### config.mk
export PLATFORM = asap7
export DESIGN_NAME = seqparity_engine
export DESIGN_NICKNAME = d
export VERILOG_FILES = /design/src/rtl/seqparity_pkg.sv /design/src/rtl/seqparity_slice.sv /design/src/rtl/seqparity_engine.sv
export SDC_FILE = /design/constraint.sdc
export NUM_CORES = 1
export LEC_CHECK = 0
export ABC_AREA = 1
export BUFFER_PORTS_ARGS = -buffer_cell BUFx2_ASAP7_75t_R
export CAP_MARGIN = 15
export CORE_ASPECT_RATIO = 1.5
export CORE_MARGIN = 1.2
export CORE_UTILIZATION = 60
export CORNER = BC
export DETAILED_ROUTE_END_ITERATION = 12
export PLACE_DENSITY = 0.91
export REMOVE_ABC_BUFFERS = 1
export SLEW_MARGIN = 20
export SYNTH_ARGS = -nofsm -noshare
export SYNTH_HDL_FRONTEND = slang
export SYNTH_HIERARCHICAL = 1
export SYNTH_MINIMUM_KEEP_SIZE = 0
export SYNTH_SLANG_ARGS = --single-unit
### constraint.sdc
# times in ps, capacitances in fF
create_clock -name clock -period 420 [get_ports clock]
set_input_delay 126 -clock clock [delete_from_list [all_inputs] [get_ports clock]]
set_output_delay 126 -clock clock [all_outputs]
set_load 5 [all_outputs]
### src/rtl/seqparity_pkg.sv
// Shared types and the XOR-reduce helper for the sequential parity engine.
package seqparity_pkg;

  typedef enum logic {IDLE = 1'b0, RUN = 1'b1} seqparity_state_t;

  typedef enum logic {PAR_EVEN = 1'b0, PAR_ODD = 1'b1} parity_mode_e;

  // Widest slice the helper accepts; callers zero-extend narrower slices.
  localparam int unsigned XOR_MAX_W = 1024;

  function automatic logic xor_slice(input logic [XOR_MAX_W-1:0] v);
    return ^v;
  endfunction

endpackage

### src/rtl/seqparity_slice.sv
// Combinational M-bit XOR reduce of the low bits of the engine's shift register.
module seqparity_slice
  import seqparity_pkg::*;
#(
  parameter int unsigned M = 4
) (
  input  logic [M-1:0] i_bits,
  output logic         o_par
);

  logic [XOR_MAX_W-1:0] w_ext;

  always_comb begin
    w_ext         = '0;
    w_ext[M-1:0]  = i_bits;
    o_par         = xor_slice(w_ext);
  end

endmodule

### src/rtl/seqparity_engine.sv
// Sequential parity engine: latches an N-bit word and reduces M bits per cycle.
// Optional expected-parity checker enabled by defining SEQPARITY_CHECK_EN.
module seqparity_engine
  import seqparity_pkg::*;
#(
  parameter int unsigned N = 32,
  parameter int unsigned M = 4
) (
  input  logic         clock,
  input  logic         reset_n,
  input  logic         start,
  input  logic         odd,
  input  logic [N-1:0] b,
`ifdef SEQPARITY_CHECK_EN
  input  logic         exp_parity,
  output logic         mismatch,
`endif
  output logic         parity,
  output logic         ready,
  output logic         busy,
  output logic         done
);

  localparam int unsigned STEPS = N / M;
  localparam int unsigned CNT_W = (STEPS > 1) ? $clog2(STEPS) : 1;

  generate
    if ((M < 1) || (M > N) || ((N % M) != 0) || (M > XOR_MAX_W)) begin : g_bad_params
      $error("seqparity_engine: M must divide N with 1 <= M <= N");
    end
  endgenerate

  seqparity_state_t r_state;
  seqparity_state_t w_state_nxt;
  parity_mode_e     r_mode;
  logic [N-1:0]     r_shreg;
  logic [CNT_W-1:0] r_cnt;
  logic             r_acc;
  logic             r_parity;
  logic             r_done;
  logic             w_slice;
  logic             w_load;
  logic             w_finish;
  logic             w_par_final;

  seqparity_slice #(.M(M)) u_slice (
    .i_bits (r_shreg[M-1:0]),
    .o_par  (w_slice)
  );

  always_ff @(posedge clock or negedge reset_n) begin
    if (!reset_n) r_state <= IDLE;
    else          r_state <= w_state_nxt;
  end

  always_comb begin
    w_state_nxt = r_state;
    w_load      = 1'b0;
    w_finish    = 1'b0;
    case (r_state)
      IDLE: begin
        if (start) begin
          w_load      = 1'b1;
          w_state_nxt = RUN;
        end
      end
      RUN: begin
        if (r_cnt == '0) begin
          w_finish    = 1'b1;
          w_state_nxt = IDLE;
        end
      end
      default: w_state_nxt = IDLE;
    endcase
  end

  // Final step folds the last slice in directly so the result lands on the same edge.
  assign w_par_final = r_acc ^ w_slice ^ r_mode;

  always_ff @(posedge clock or negedge reset_n) begin
    if (!reset_n) begin
      r_shreg  <= '0;
      r_mode   <= PAR_EVEN;
      r_acc    <= 1'b0;
      r_cnt    <= '0;
      r_parity <= 1'b0;
      r_done   <= 1'b0;
    end else begin
      r_done <= w_finish;
      if (w_load) begin
        r_shreg <= b;
        r_mode  <= parity_mode_e'(odd);
        r_acc   <= 1'b0;
        r_cnt   <= CNT_W'(STEPS - 1);
      end else if (r_state == RUN) begin
        r_acc   <= r_acc ^ w_slice;
        r_shreg <= r_shreg >> M;
        r_cnt   <= r_cnt - CNT_W'(1);
        if (w_finish) r_parity <= w_par_final;
      end
    end
  end

`ifdef SEQPARITY_CHECK_EN
  logic r_exp;
  logic r_mismatch;

  always_ff @(posedge clock or negedge reset_n) begin
    if (!reset_n) begin
      r_exp      <= 1'b0;
      r_mismatch <= 1'b0;
    end else if (w_load) begin
      r_exp      <= exp_parity;
      r_mismatch <= 1'b0;
    end else if (w_finish) begin
      r_mismatch <= (w_par_final != r_exp);
    end
  end

  assign mismatch = r_mismatch;
`endif

  assign parity = r_parity;
  assign ready  = (r_state == IDLE);
  assign busy   = ~ready;
  assign done   = r_done;

endmodule

Word-level counts from Yosys, hierarchy flattened
Cells that the tools add are included.
{"block": "totals", "regBits": 40, "wordCells": 28}
{"block": "op_classes", "n_addsub": 1, "muxes": 12, "n_bitwise": 4, "reduce_logical": 4}
{"cell": "$reduce_xor A1024 Y1", "n": 1}
{"cell": "$mux W32", "n": 2}
{"cell": "$mux W1", "n": 7}
{"cell": "$mux W3", "n": 2}
{"cell": "$logic_not A3 Y1", "n": 1}
{"cell": "$reduce_and A3 Y1", "n": 1}
{"cell": "$sub A3 B1 Y3 const B", "n": 1}
{"cell": "$not A1 Y1", "n": 2}
{"cell": "$pmux W1 S2", "n": 1}
{"cell": "$reduce_bool A2 Y1", "n": 1}
{"cell": "$xor A1 B1 Y1", "n": 2}

Depth between registers and ports, before layout
Gate-level depths: netlist (run 1).
{"block": "logic_depth", "ltp_word": 4, "ltp_mapped": 6, "ltp_nobuf": 6}

By module
Netlist (run 1), hierarchy kept.
{"mod": "seqparity_engine", "instances": 1, "cells_per_inst": 165, "area_per_inst_um2": 28.081, "seq_area_each_um2": 15.163}
{"mod": "seqparity_slice", "instances": 1, "cells_per_inst": 3, "area_per_inst_um2": 0.496, "seq_area_each_um2": 0.000}

Worst setup path before layout (run 1)
Ideal clock, no wire load.
{"block": "synth_path", "path_kind": "reg2out", "startpoint": "register r_state", "endpoint": "output port busy", "arrival_ps": 115.7, "required_ps": 294.0, "path_slack_ps": 178.3, "path_stages_with_launch": 4, "path_buffers": 2, "cell_sequence": "DFFASRHQNx1 BUFx6f INVx5 BUFx3"}
{"element": "start, declared", "line": "seqparity_engine.sv:33", "rtl": "seqparity_state_t r_state;"}
{"element": "start signal, assigned", "line": "seqparity_engine.sv:53", "rtl": "else r_state <= w_state_nxt;"}
{"element": "end, declared", "line": "seqparity_engine.sv:20", "rtl": "output logic busy,"}
No word-level cell between the ends.

Final worst setup path (run 1)
{"block": "layout_path", "startpoint": "register r_state", "endpoint": "output port ready"}
{"block": "layout_between", "elab_chain_cells": 1}
{"element": "$not A1 Y1"}
{"element": "end, declared", "line": "seqparity_engine.sv:19", "rtl": "output logic ready,"}
No other way between the ends.

==> results of run 1 <==
[flip-flops by register name, indices dropped and copies added, names as in the netlist]
name / count
r_mode: 1
r_shreg: 32
r_acc: 1
done: 1
r_state: 1
parity: 1
r_cnt: 3
[report_power, final]
part | internal [µW] | switching (µW)
registers | 215 | 45.6
clock network | 32.8 | 44.7
logic | 125 | 180
total | 373 | 270
[placed cells by master, fill, tap and decap left out]
master        n
TIEHIx1      40
NAND3x1       1
AND2x2        1
NAND2x1       3
AOI22x1      28
BUFx3         1
INVx1        33
OAI22x1       1
AND3x1        2
XOR2x2        4
AO22x1        4
NOR2x2        1
DFFASRHQNx1  40
XOR2x1        1
INVx5         1
BUFx2        46
AND2x4        1
BUFx8         1
OAI21x1      31
AO21x1        5
[final timing paths]
path / slack, ps / to / cells past startpoint
worst min register to register: 37 / r_shreg[13]$_DFFE_PN0P_ / 1
min in group asynchronous: 105 / r_mode$_DFFE_PN0P_ / 1
max in group asynchronous: 288 / r_shreg[9]$_DFFE_PN0P_ / 1
worst max register to register: 196 / r_shreg[11]$_DFFE_PN0P_ / 4
worst min-delay path: 37 / r_shreg[13]$_DFFE_PN0P_ / 1
worst max-delay path: 118 / ready / 2
[final cells by class]
cell class | instances | share of cell area [%]
inverter | 34 | 4.49
timing repair buffer | 40 | 8.51
clock buffer | 8 | 1.99
sequential | 40 | 44.0
multi-input combinational | 83 | 30.8
tap | 60 | 5.08
tie | 40 | 5.08
[worst max-delay path, cell delays in order, from the launching register on]
cell	delay [ps]
DFFASRHQNx1	56
BUFx3	40
BUFx2	33
[metal layers]
| metal | share of wire (%) | vias up | wire [µm] |
|---|---|---|---|
| M4 | 10 | 26 | 49 |
| M2 | 31 | 1013 | 148 |
| M6 | 0 | 0 | 0 |
| M1 | - | 673 | - |
| M7 | 0 | - | 0 |
| M3 | 54 | 130 | 261 |
| M5 | 4.8 | 0 | 23 |
[kinds of logic (layout without fill, tap and decap cells)]
family | Yosys count | in the layout | share of synthesized area [%]
AOI/OAI and AO/OA | 69 | 69 | 30.8
buffers and inverters | 44 | 82 | 9.69
DFF | 40 | 40 | 53.1
and+or+nand+nor | 9 | 9 | 3.42
xor gates and xnor gates | 5 | 5 | 2.86
other | 1 | 40 | 0.153
[synthesized netlist by cell type]
cell type / n
DFFASRHQNx1: 40
INVx1: 33
OAI21x1: 31
AOI22x1: 28
BUFx6f: 6
AO21x1: 5
AO22x1: 4
XOR2x2: 4
NAND2x1: 3
AND3x1: 2
BUFx2: 2
AND2x2: 1
AND2x4: 1
BUFx3: 1
BUFx4f: 1
INVx5: 1
NAND3x1: 1
NOR2x2: 1
OAI22x1: 1
TIEHIx1: 1
XOR2x1: 1
[stage by stage]
stage	hold WS [ps]	worst slack (ps)	total power, µW	cell area [µm²]
final	36.9	118	644	34.4
after floorplan	36.8	104	525	29.1
after detailed placement	37.7	135	569	33.7
after CTS	36.2	121	643	34.4
after global routing	36.2	115	665	34.4
after global placement	37.2	138	563	33.7
==> results.txt, run 1 <==
----------------------------------------------------
[Power and ir drop]
  Standby leakage power ... roughly 0.014 µW
  Power Dens Cells ... ~19000 nW/µm²
  Worst-case vdd ir drop ... 0.00915 V

[GRT]
  Vias in the first global route ... about 1900
  Most utilized layer in the global route result ... M3
  Pin count of the biggest net entering global routing ... between 40 and 50
  GRT Util Overall ... about 7%
  First-pass GRT wire length ... slightly above 800 µm
  Grt ovf ... 0
  M4 Use GR ... under 10%
  M2 track demand over resource ... approximately 14%
  GR Util M3 ... 15.1%

[Die]
  I/O pin total ... 40
  Starting utilization of the core area ... between 60% and 70%
  Std cell rows ... 30
  Die ar. ... between 80 and 90 µm²
  Floorplan Core Area ... approximately 45 µm²
  Overall die width ... between 8 and 9 µm
  Die span in y ... approximately 11 µm

[Layout]
  Final core utilization ... about 76%
  Filler Cells Inserted ... ~230
  Ratio of cells with drive above 1 in the final layout ... between 20% and 30%
  Register area ... 15.2 µm²
  Final #Nets ... 280
  Synthesis-to-layout area growth ... 20.5%
  Footprint of the multi-input gates ... around 11 µm²
  Non-Filler Instances ... 305
  Number of antenna diodes ... 0

[STA]
  Post-route fraction of the period consumed by the critical path ... between 70% and 80%
  Final-report max-slew violation count ... 0
  Relative slew slack ... around 61%
  Worst Skew ... roughly 3.5 ps
  Setup repair after global routing missed its margin ... no
  Setup-failing EPs final ... 0
  Minimum period implied by the final worst setup slack ... around 300 ps
  Setup total negative slack ... 0 ps
  Pin slew with the least headroom to its limit ... 126 ps
  Highest attainable clock frequency ... around 3300 MHz
  Final Hold Violating Endpoints ... 0

[Detailed routing]
  Iteration count of the initial detailed-routing pass ... 2
  Number of vias after detailed routing ... ~1800
  Average vias per placed instance ... 6.04
  Remaining antenna violation count after routing ... 0
  DR WL/cell ... about 1.6 µm
  First-iteration detailed-routing DRC count ... slightly above 100
  # DRC ... 0
  Routed wire length ... 482 µm

[Clocking]
  CTS clk-pin slew, worst paths ... between 20 and 30 ps
  Post-CTS Setup Repair Bufs ... 0
  CTS tree ... done
  Cell at the root of the clock tree ... BUFx2
  Maximum buffer depth of the clock tree ... 2
  Number of hold buffers added after cts ... 0
  Number of levels the H-tree was split into ... 2
  CTS sink cnt ... 40
  CTS Buf Count ... 5
  Later-pin clock latency in the skew report ... roughly 39 ps
  Quantity of gates resized following cts ... 0

[Synth]
  Top cell type's share of synthesized area ... a little over half
  Flip-flop and latch count after synthesis ... 40
  Number of cells produced by synthesis ... roughly 170
  Unique cell type count in the Yosys netlist ... 21
  Synthesis Warnings ... 33
  Cell type with the largest total area after synthesis ... DFFASRHQNx1
  Synth top area cells ... DFFASRHQNx1 (53%), AOI22x1 (14%), OAI21x1 (13%), INVx1 (5.1%), BUFx6f (3.1%)
  Portion of the post-synthesis area used by sequential elements ... a little over half
  Synth Area per Inst ... between 0.15 and 0.2 µm²
  Area of the mapped netlist ... between 20 and 30 µm²

[Setup path]
  Type of the worst setup path ... reg2out
  Required time reported for the critical path endpoint ... ~290 ps
  Type of destination of the critical path ... output port
  Arrival time at the worst endpoint ... 176 ps
  Crit-path max FO ... 24
  First element of the critical path ... r_state$_DFF_PN0_
  Startpoint of the worst register-to-register path ... r_state$_DFF_PN0_
  Critical Path Source Type ... flop

[Placed design]
  GP Congestion ... between 0.4 and 0.5
  Placed cells ... between 200 and 300
  # port buffers ... 39
  Detail Placement HPWL ... about 350 µm

[Min path]
  Hold WC Path Type ... reg2reg
  Hold Crit Start ... r_shreg[17]$_DFFE_PN0P_

[Run]
  Maxcap violations ... 0

[Outcome]
  Outcome ... finished, final reports clean

----------------------------------------------------
No activity file was read; power rests on OpenSTA's default activity.
==> run 2: changes to the inputs <==
Settings changed: CORE_UTILIZATION 60 to 50, PLACE_DENSITY 0.91 to 0.82.
Clock period 420 ps to 249 ps, I/O delays scaled along.
==> run 2 against run 1 <==
Compared with the run above:
- non-clock buffer count grew 2
- clock power grew 69%
- power grew 69%
- register-to-register slack lost 160 ps
- critical path type unchanged
- clock-buffer cell count is the same
- utilization shrank 12 points
==> results.txt, run 2 (synthesis results as in run 1) <==
----------------------------------------------------
[Layout]
  Most common library cell in the layout ignoring fill and taps ... BUFx2 (unchanged)
  Non-Filler Instances ... 313 (was 305)
  Ratio of cells with drive above 1 in the final layout ... 23.5% (was 22.9%)
  Register containing the most flip-flops in the final layout ... r_shreg (unchanged)
  Leading registers by flop count ... r_shreg: 32 flops, r_cnt: 3 flops (unchanged)
  Flip-flop count of the largest register after layout ... 32 (unchanged)
  Synthesis-to-layout area growth ... 21.7% (was 20.5%)
  Filler Cells Inserted ... 292 (was 226)
  Number of antenna diodes ... 0 (unchanged)
  Final #Nets ... 282 (was 280)
  Finished layout cell area ... 34.8 µm² (was 34.4 µm²)
  Commonest cells after routing, fill and taps aside ... BUFx2 (46), DFFASRHQNx1 (40), TIEHIx1 (40) (unchanged)

[Detailed routing]
  # DRC ... 0 (unchanged)
  M4 wire length ... 45 µm (was 49 µm)
  Routed wire length ... 476 µm (was 482 µm)
  DR WL/cell ... 1.52 µm (was 1.58 µm)
  Number of vias after detailed routing ... 1795 (was 1842)
  Average vias per placed instance ... 5.73 (was 6.04)
  Iteration count of the initial detailed-routing pass ... 3 (was 2)
  Routed length on M2 ... 156 µm (was 148 µm)
  WL M3 ... 248 µm (was 261 µm)
  Remaining antenna violation count after routing ... 0 (unchanged)
  First-iteration detailed-routing DRC count ... 45 (was 102)

[STA]
  Final-report max-slew violation count ... 0 (unchanged)
  Worst Skew ... 3.61 ps (was 3.47 ps)
  Setup repair after global routing missed its margin ... no (unchanged)
  Setup-failing EPs final ... 0 (unchanged)
  Post-route fraction of the period consumed by the critical path ... a little over nine tenths
  Pin slew with the least headroom to its limit ... 140 ps (was 126 ps)
  Minimum period implied by the final worst setup slack ... 236 ps
  Relative slew slack ... 56.3% (was 60.7%)
  Highest attainable clock frequency ... around 4200 MHz
  Final Hold Violating Endpoints ... 0 (unchanged)
  Setup total negative slack ... 0 ps (unchanged)

[Power and ir drop]
  Power Dens Cells ... 31300 nW/µm² (was 18700 nW/µm²)
  Internal power ... 634 µW (was 373 µW)
  Combinational share of power ... 47.3% (was 47.4%)
  Standby leakage power ... 0.0141 µW (was 0.0140 µW)
  Worst-case vdd ir drop ... 0.00602 V (was 0.00915 V)
  Switching power ... 456 µW (was 270 µW)
  Net Sw Frac ... 41.8% (was 42.0%)
  Sequential share of power ... 40.6% (was 40.5%)
  Part of the total power dissipated in the clock network ... 12.1% (was 12.0%)
  Total power consumption of the routed design ... 1090 µW (was 644 µW)

[Run]
  Maxcap violations ... 0 (unchanged)

[Clocking]
  CTS Buf Count ... 5 (unchanged)
  Maximum buffer depth of the clock tree ... 2 (unchanged)
  CTS tree ... done (unchanged)
  Number of hold buffers added after cts ... 0 (unchanged)
  Quantity of gates resized following cts ... 0 (unchanged)
  Number of levels the H-tree was split into ... 2 (unchanged)
  Post-CTS Setup Repair Bufs ... 0 (unchanged)
  Cell at the root of the clock tree ... BUFx2 (unchanged)
  CTS sink cnt ... 40 (unchanged)
  Later-pin clock latency in the skew report ... 39 ps (about the same)
  CTS clk-pin slew, worst paths ... 27 ps (was 26 ps)

[Setup path]
  Number of gates on the worst path with buffers counted ... 2 (unchanged)
  Longest individual stage delay on the worst path ... 67 ps (was 56 ps)
  Critical Path Source Type ... flop (unchanged)
  Crit-path max FO ... 16 (was 24)
  Required time reported for the critical path endpoint ... 174 ps (was 294 ps)
  Type of the worst setup path ... reg2out (unchanged)
  Arrival time at the worst endpoint ... 161 ps (was 176 ps)
  CP top delay family ... flip-flops (was buffers and inverters)
  Startpoint of the worst register-to-register path ... r_state$_DFF_PN0_ (unchanged)
  Slowest stage cell, crit path ... DFFASRHQNx1 (unchanged)
  Buffers plus inverters on the worst setup path ... 2 (unchanged)
  Crit path cell chain ... INVx5, BUFx2 (was BUFx3, BUFx2)
  Type of destination of the critical path ... output port (unchanged)
  First element of the critical path ... r_state$_DFF_PN0_ (unchanged)
  Reg-to-reg slack, setup ... 38 ps (was 196 ps)
  Destination of the worst register-to-register timing path ... r_shreg[6]$_DFFE_PN0P_ (was r_shreg[11]$_DFFE_PN0P_)
  Critical path capture point ... busy (was ready)
  Number of cells on the worst reg-to-reg path ... 4 (unchanged)

[GRT]
  First-pass GRT wire length ... 807 µm (was 831 µm)
  M2 track demand over resource ... 12.7% (was 14.4%)
  GRT Util Overall ... 6.24% (was 7.16%)
  Grt ovf ... 0 (unchanged)
  Vias in the first global route ... 1783 (was 1897)
  M4 Use GR ... 2.41% (was 2.61%)
  Pin count of the biggest net entering global routing ... 41 (unchanged)
  Most utilized layer in the global route result ... M3 (unchanged)
  GR Util M3 ... 12.8% (was 15.1%)

[Die]
  Die ar. ... 99.9 µm² (was 87.2 µm²)
  Overall die width ... 8.57 µm (was 8.03 µm)
  Starting utilization of the core area ... 52.6% (was 63.4%)
  I/O pin total ... 40 (unchanged)
  Die span in y ... 11.7 µm (was 10.9 µm)
  Std cell rows ... 33 (was 30)
  Floorplan Core Area ... 54.4 µm² (was 45.1 µm²)

[Placed design]
  # port buffers ... 39 (unchanged)
  Instance area at placement ... 34.1 µm² (was 33.7 µm²)
  GP Congestion ... 0.478 (was 0.465)
  Detail Placement HPWL ... 360 µm (was 350 µm)
  Placed cells ... 305 (was 297)

[Outcome]
  Outcome ... finished, final reports clean (unchanged)

[Min path]
  Hold WC Path Type ... reg2reg (unchanged)

----------------------------------------------------
run 2: cell count changes in the layout (fill, tap and decap cells not counted), sizes merged:
cell / previous run / this run
BUF: 48 / 50
run 2: cell type report:
class,instances,area (µm²),share of cell area (%)
Clock buffer,8,0.685,1.97
Inverter,34,1.55,4.44
Multi-Input combinational cell,83,10.6,30.5
Sequential cell,40,15.2,43.6
Tap cell,66,1.92,5.53
Tie cell,40,1.75,5.03
Timing Repair Buffer,42,3.11,8.93
run 2: how the worst min path moves through the flow:
stage                                        from                      end  cells after the start
after floorplan           r_shreg[15]$_DFFE_PN0P_  r_shreg[15]$_DFFE_PN0P_                      1
after global placement    r_shreg[13]$_DFFE_PN0P_   r_shreg[9]$_DFFE_PN0P_                      1
after detailed placement  r_shreg[17]$_DFFE_PN0P_  r_shreg[13]$_DFFE_PN0P_                      1
after CTS                 r_shreg[17]$_DFFE_PN0P_  r_shreg[13]$_DFFE_PN0P_                      1
after global routing      r_shreg[17]$_DFFE_PN0P_  r_shreg[13]$_DFFE_PN0P_                      1
final                     r_shreg[17]$_DFFE_PN0P_  r_shreg[13]$_DFFE_PN0P_                      1
run 2: routing by layer:
metal  up-vias  part of all wire, %
M4          29                  9.5
M1         678                    -
M6           0                    0
M5           0                  5.5
M7           -                    0
M3          97                   52
M2         991                   33
run 2: power groups by stage:
stage                     Clock [µW]  Sequential, µW  Combinational, µW
final                            131             442                516
after CTS                        132             443                517
after global routing             138             448                540
after floorplan                    0             470                416
after detailed placement           0             450                516
after global placement             0             448                512
run 2: worst reg2reg max path: cells and delay by family, from the launching register on:
| kind | cells | stage delay [ps] |
|---|---|---|
| compound gates | 1 | 20 |
| buf+inv | 2 | 76 |
| flops | 1 | 67 |
| simple gates | 1 | 34 |
run 2: metrics by stage:
step | setup slack, ps | hold slack (ps) | utilization [%]
floorplan | -67.5 | 36.8 | -
global placement | 45.8 | 37.4 | 62.7
detailed placement | 43.5 | 38.0 | 62.7
CTS | 14.3 | 36.0 | 64.0
global route | 9.66 | 36.5 | 64.0
finish | 13.4 | 35.8 | 64.0
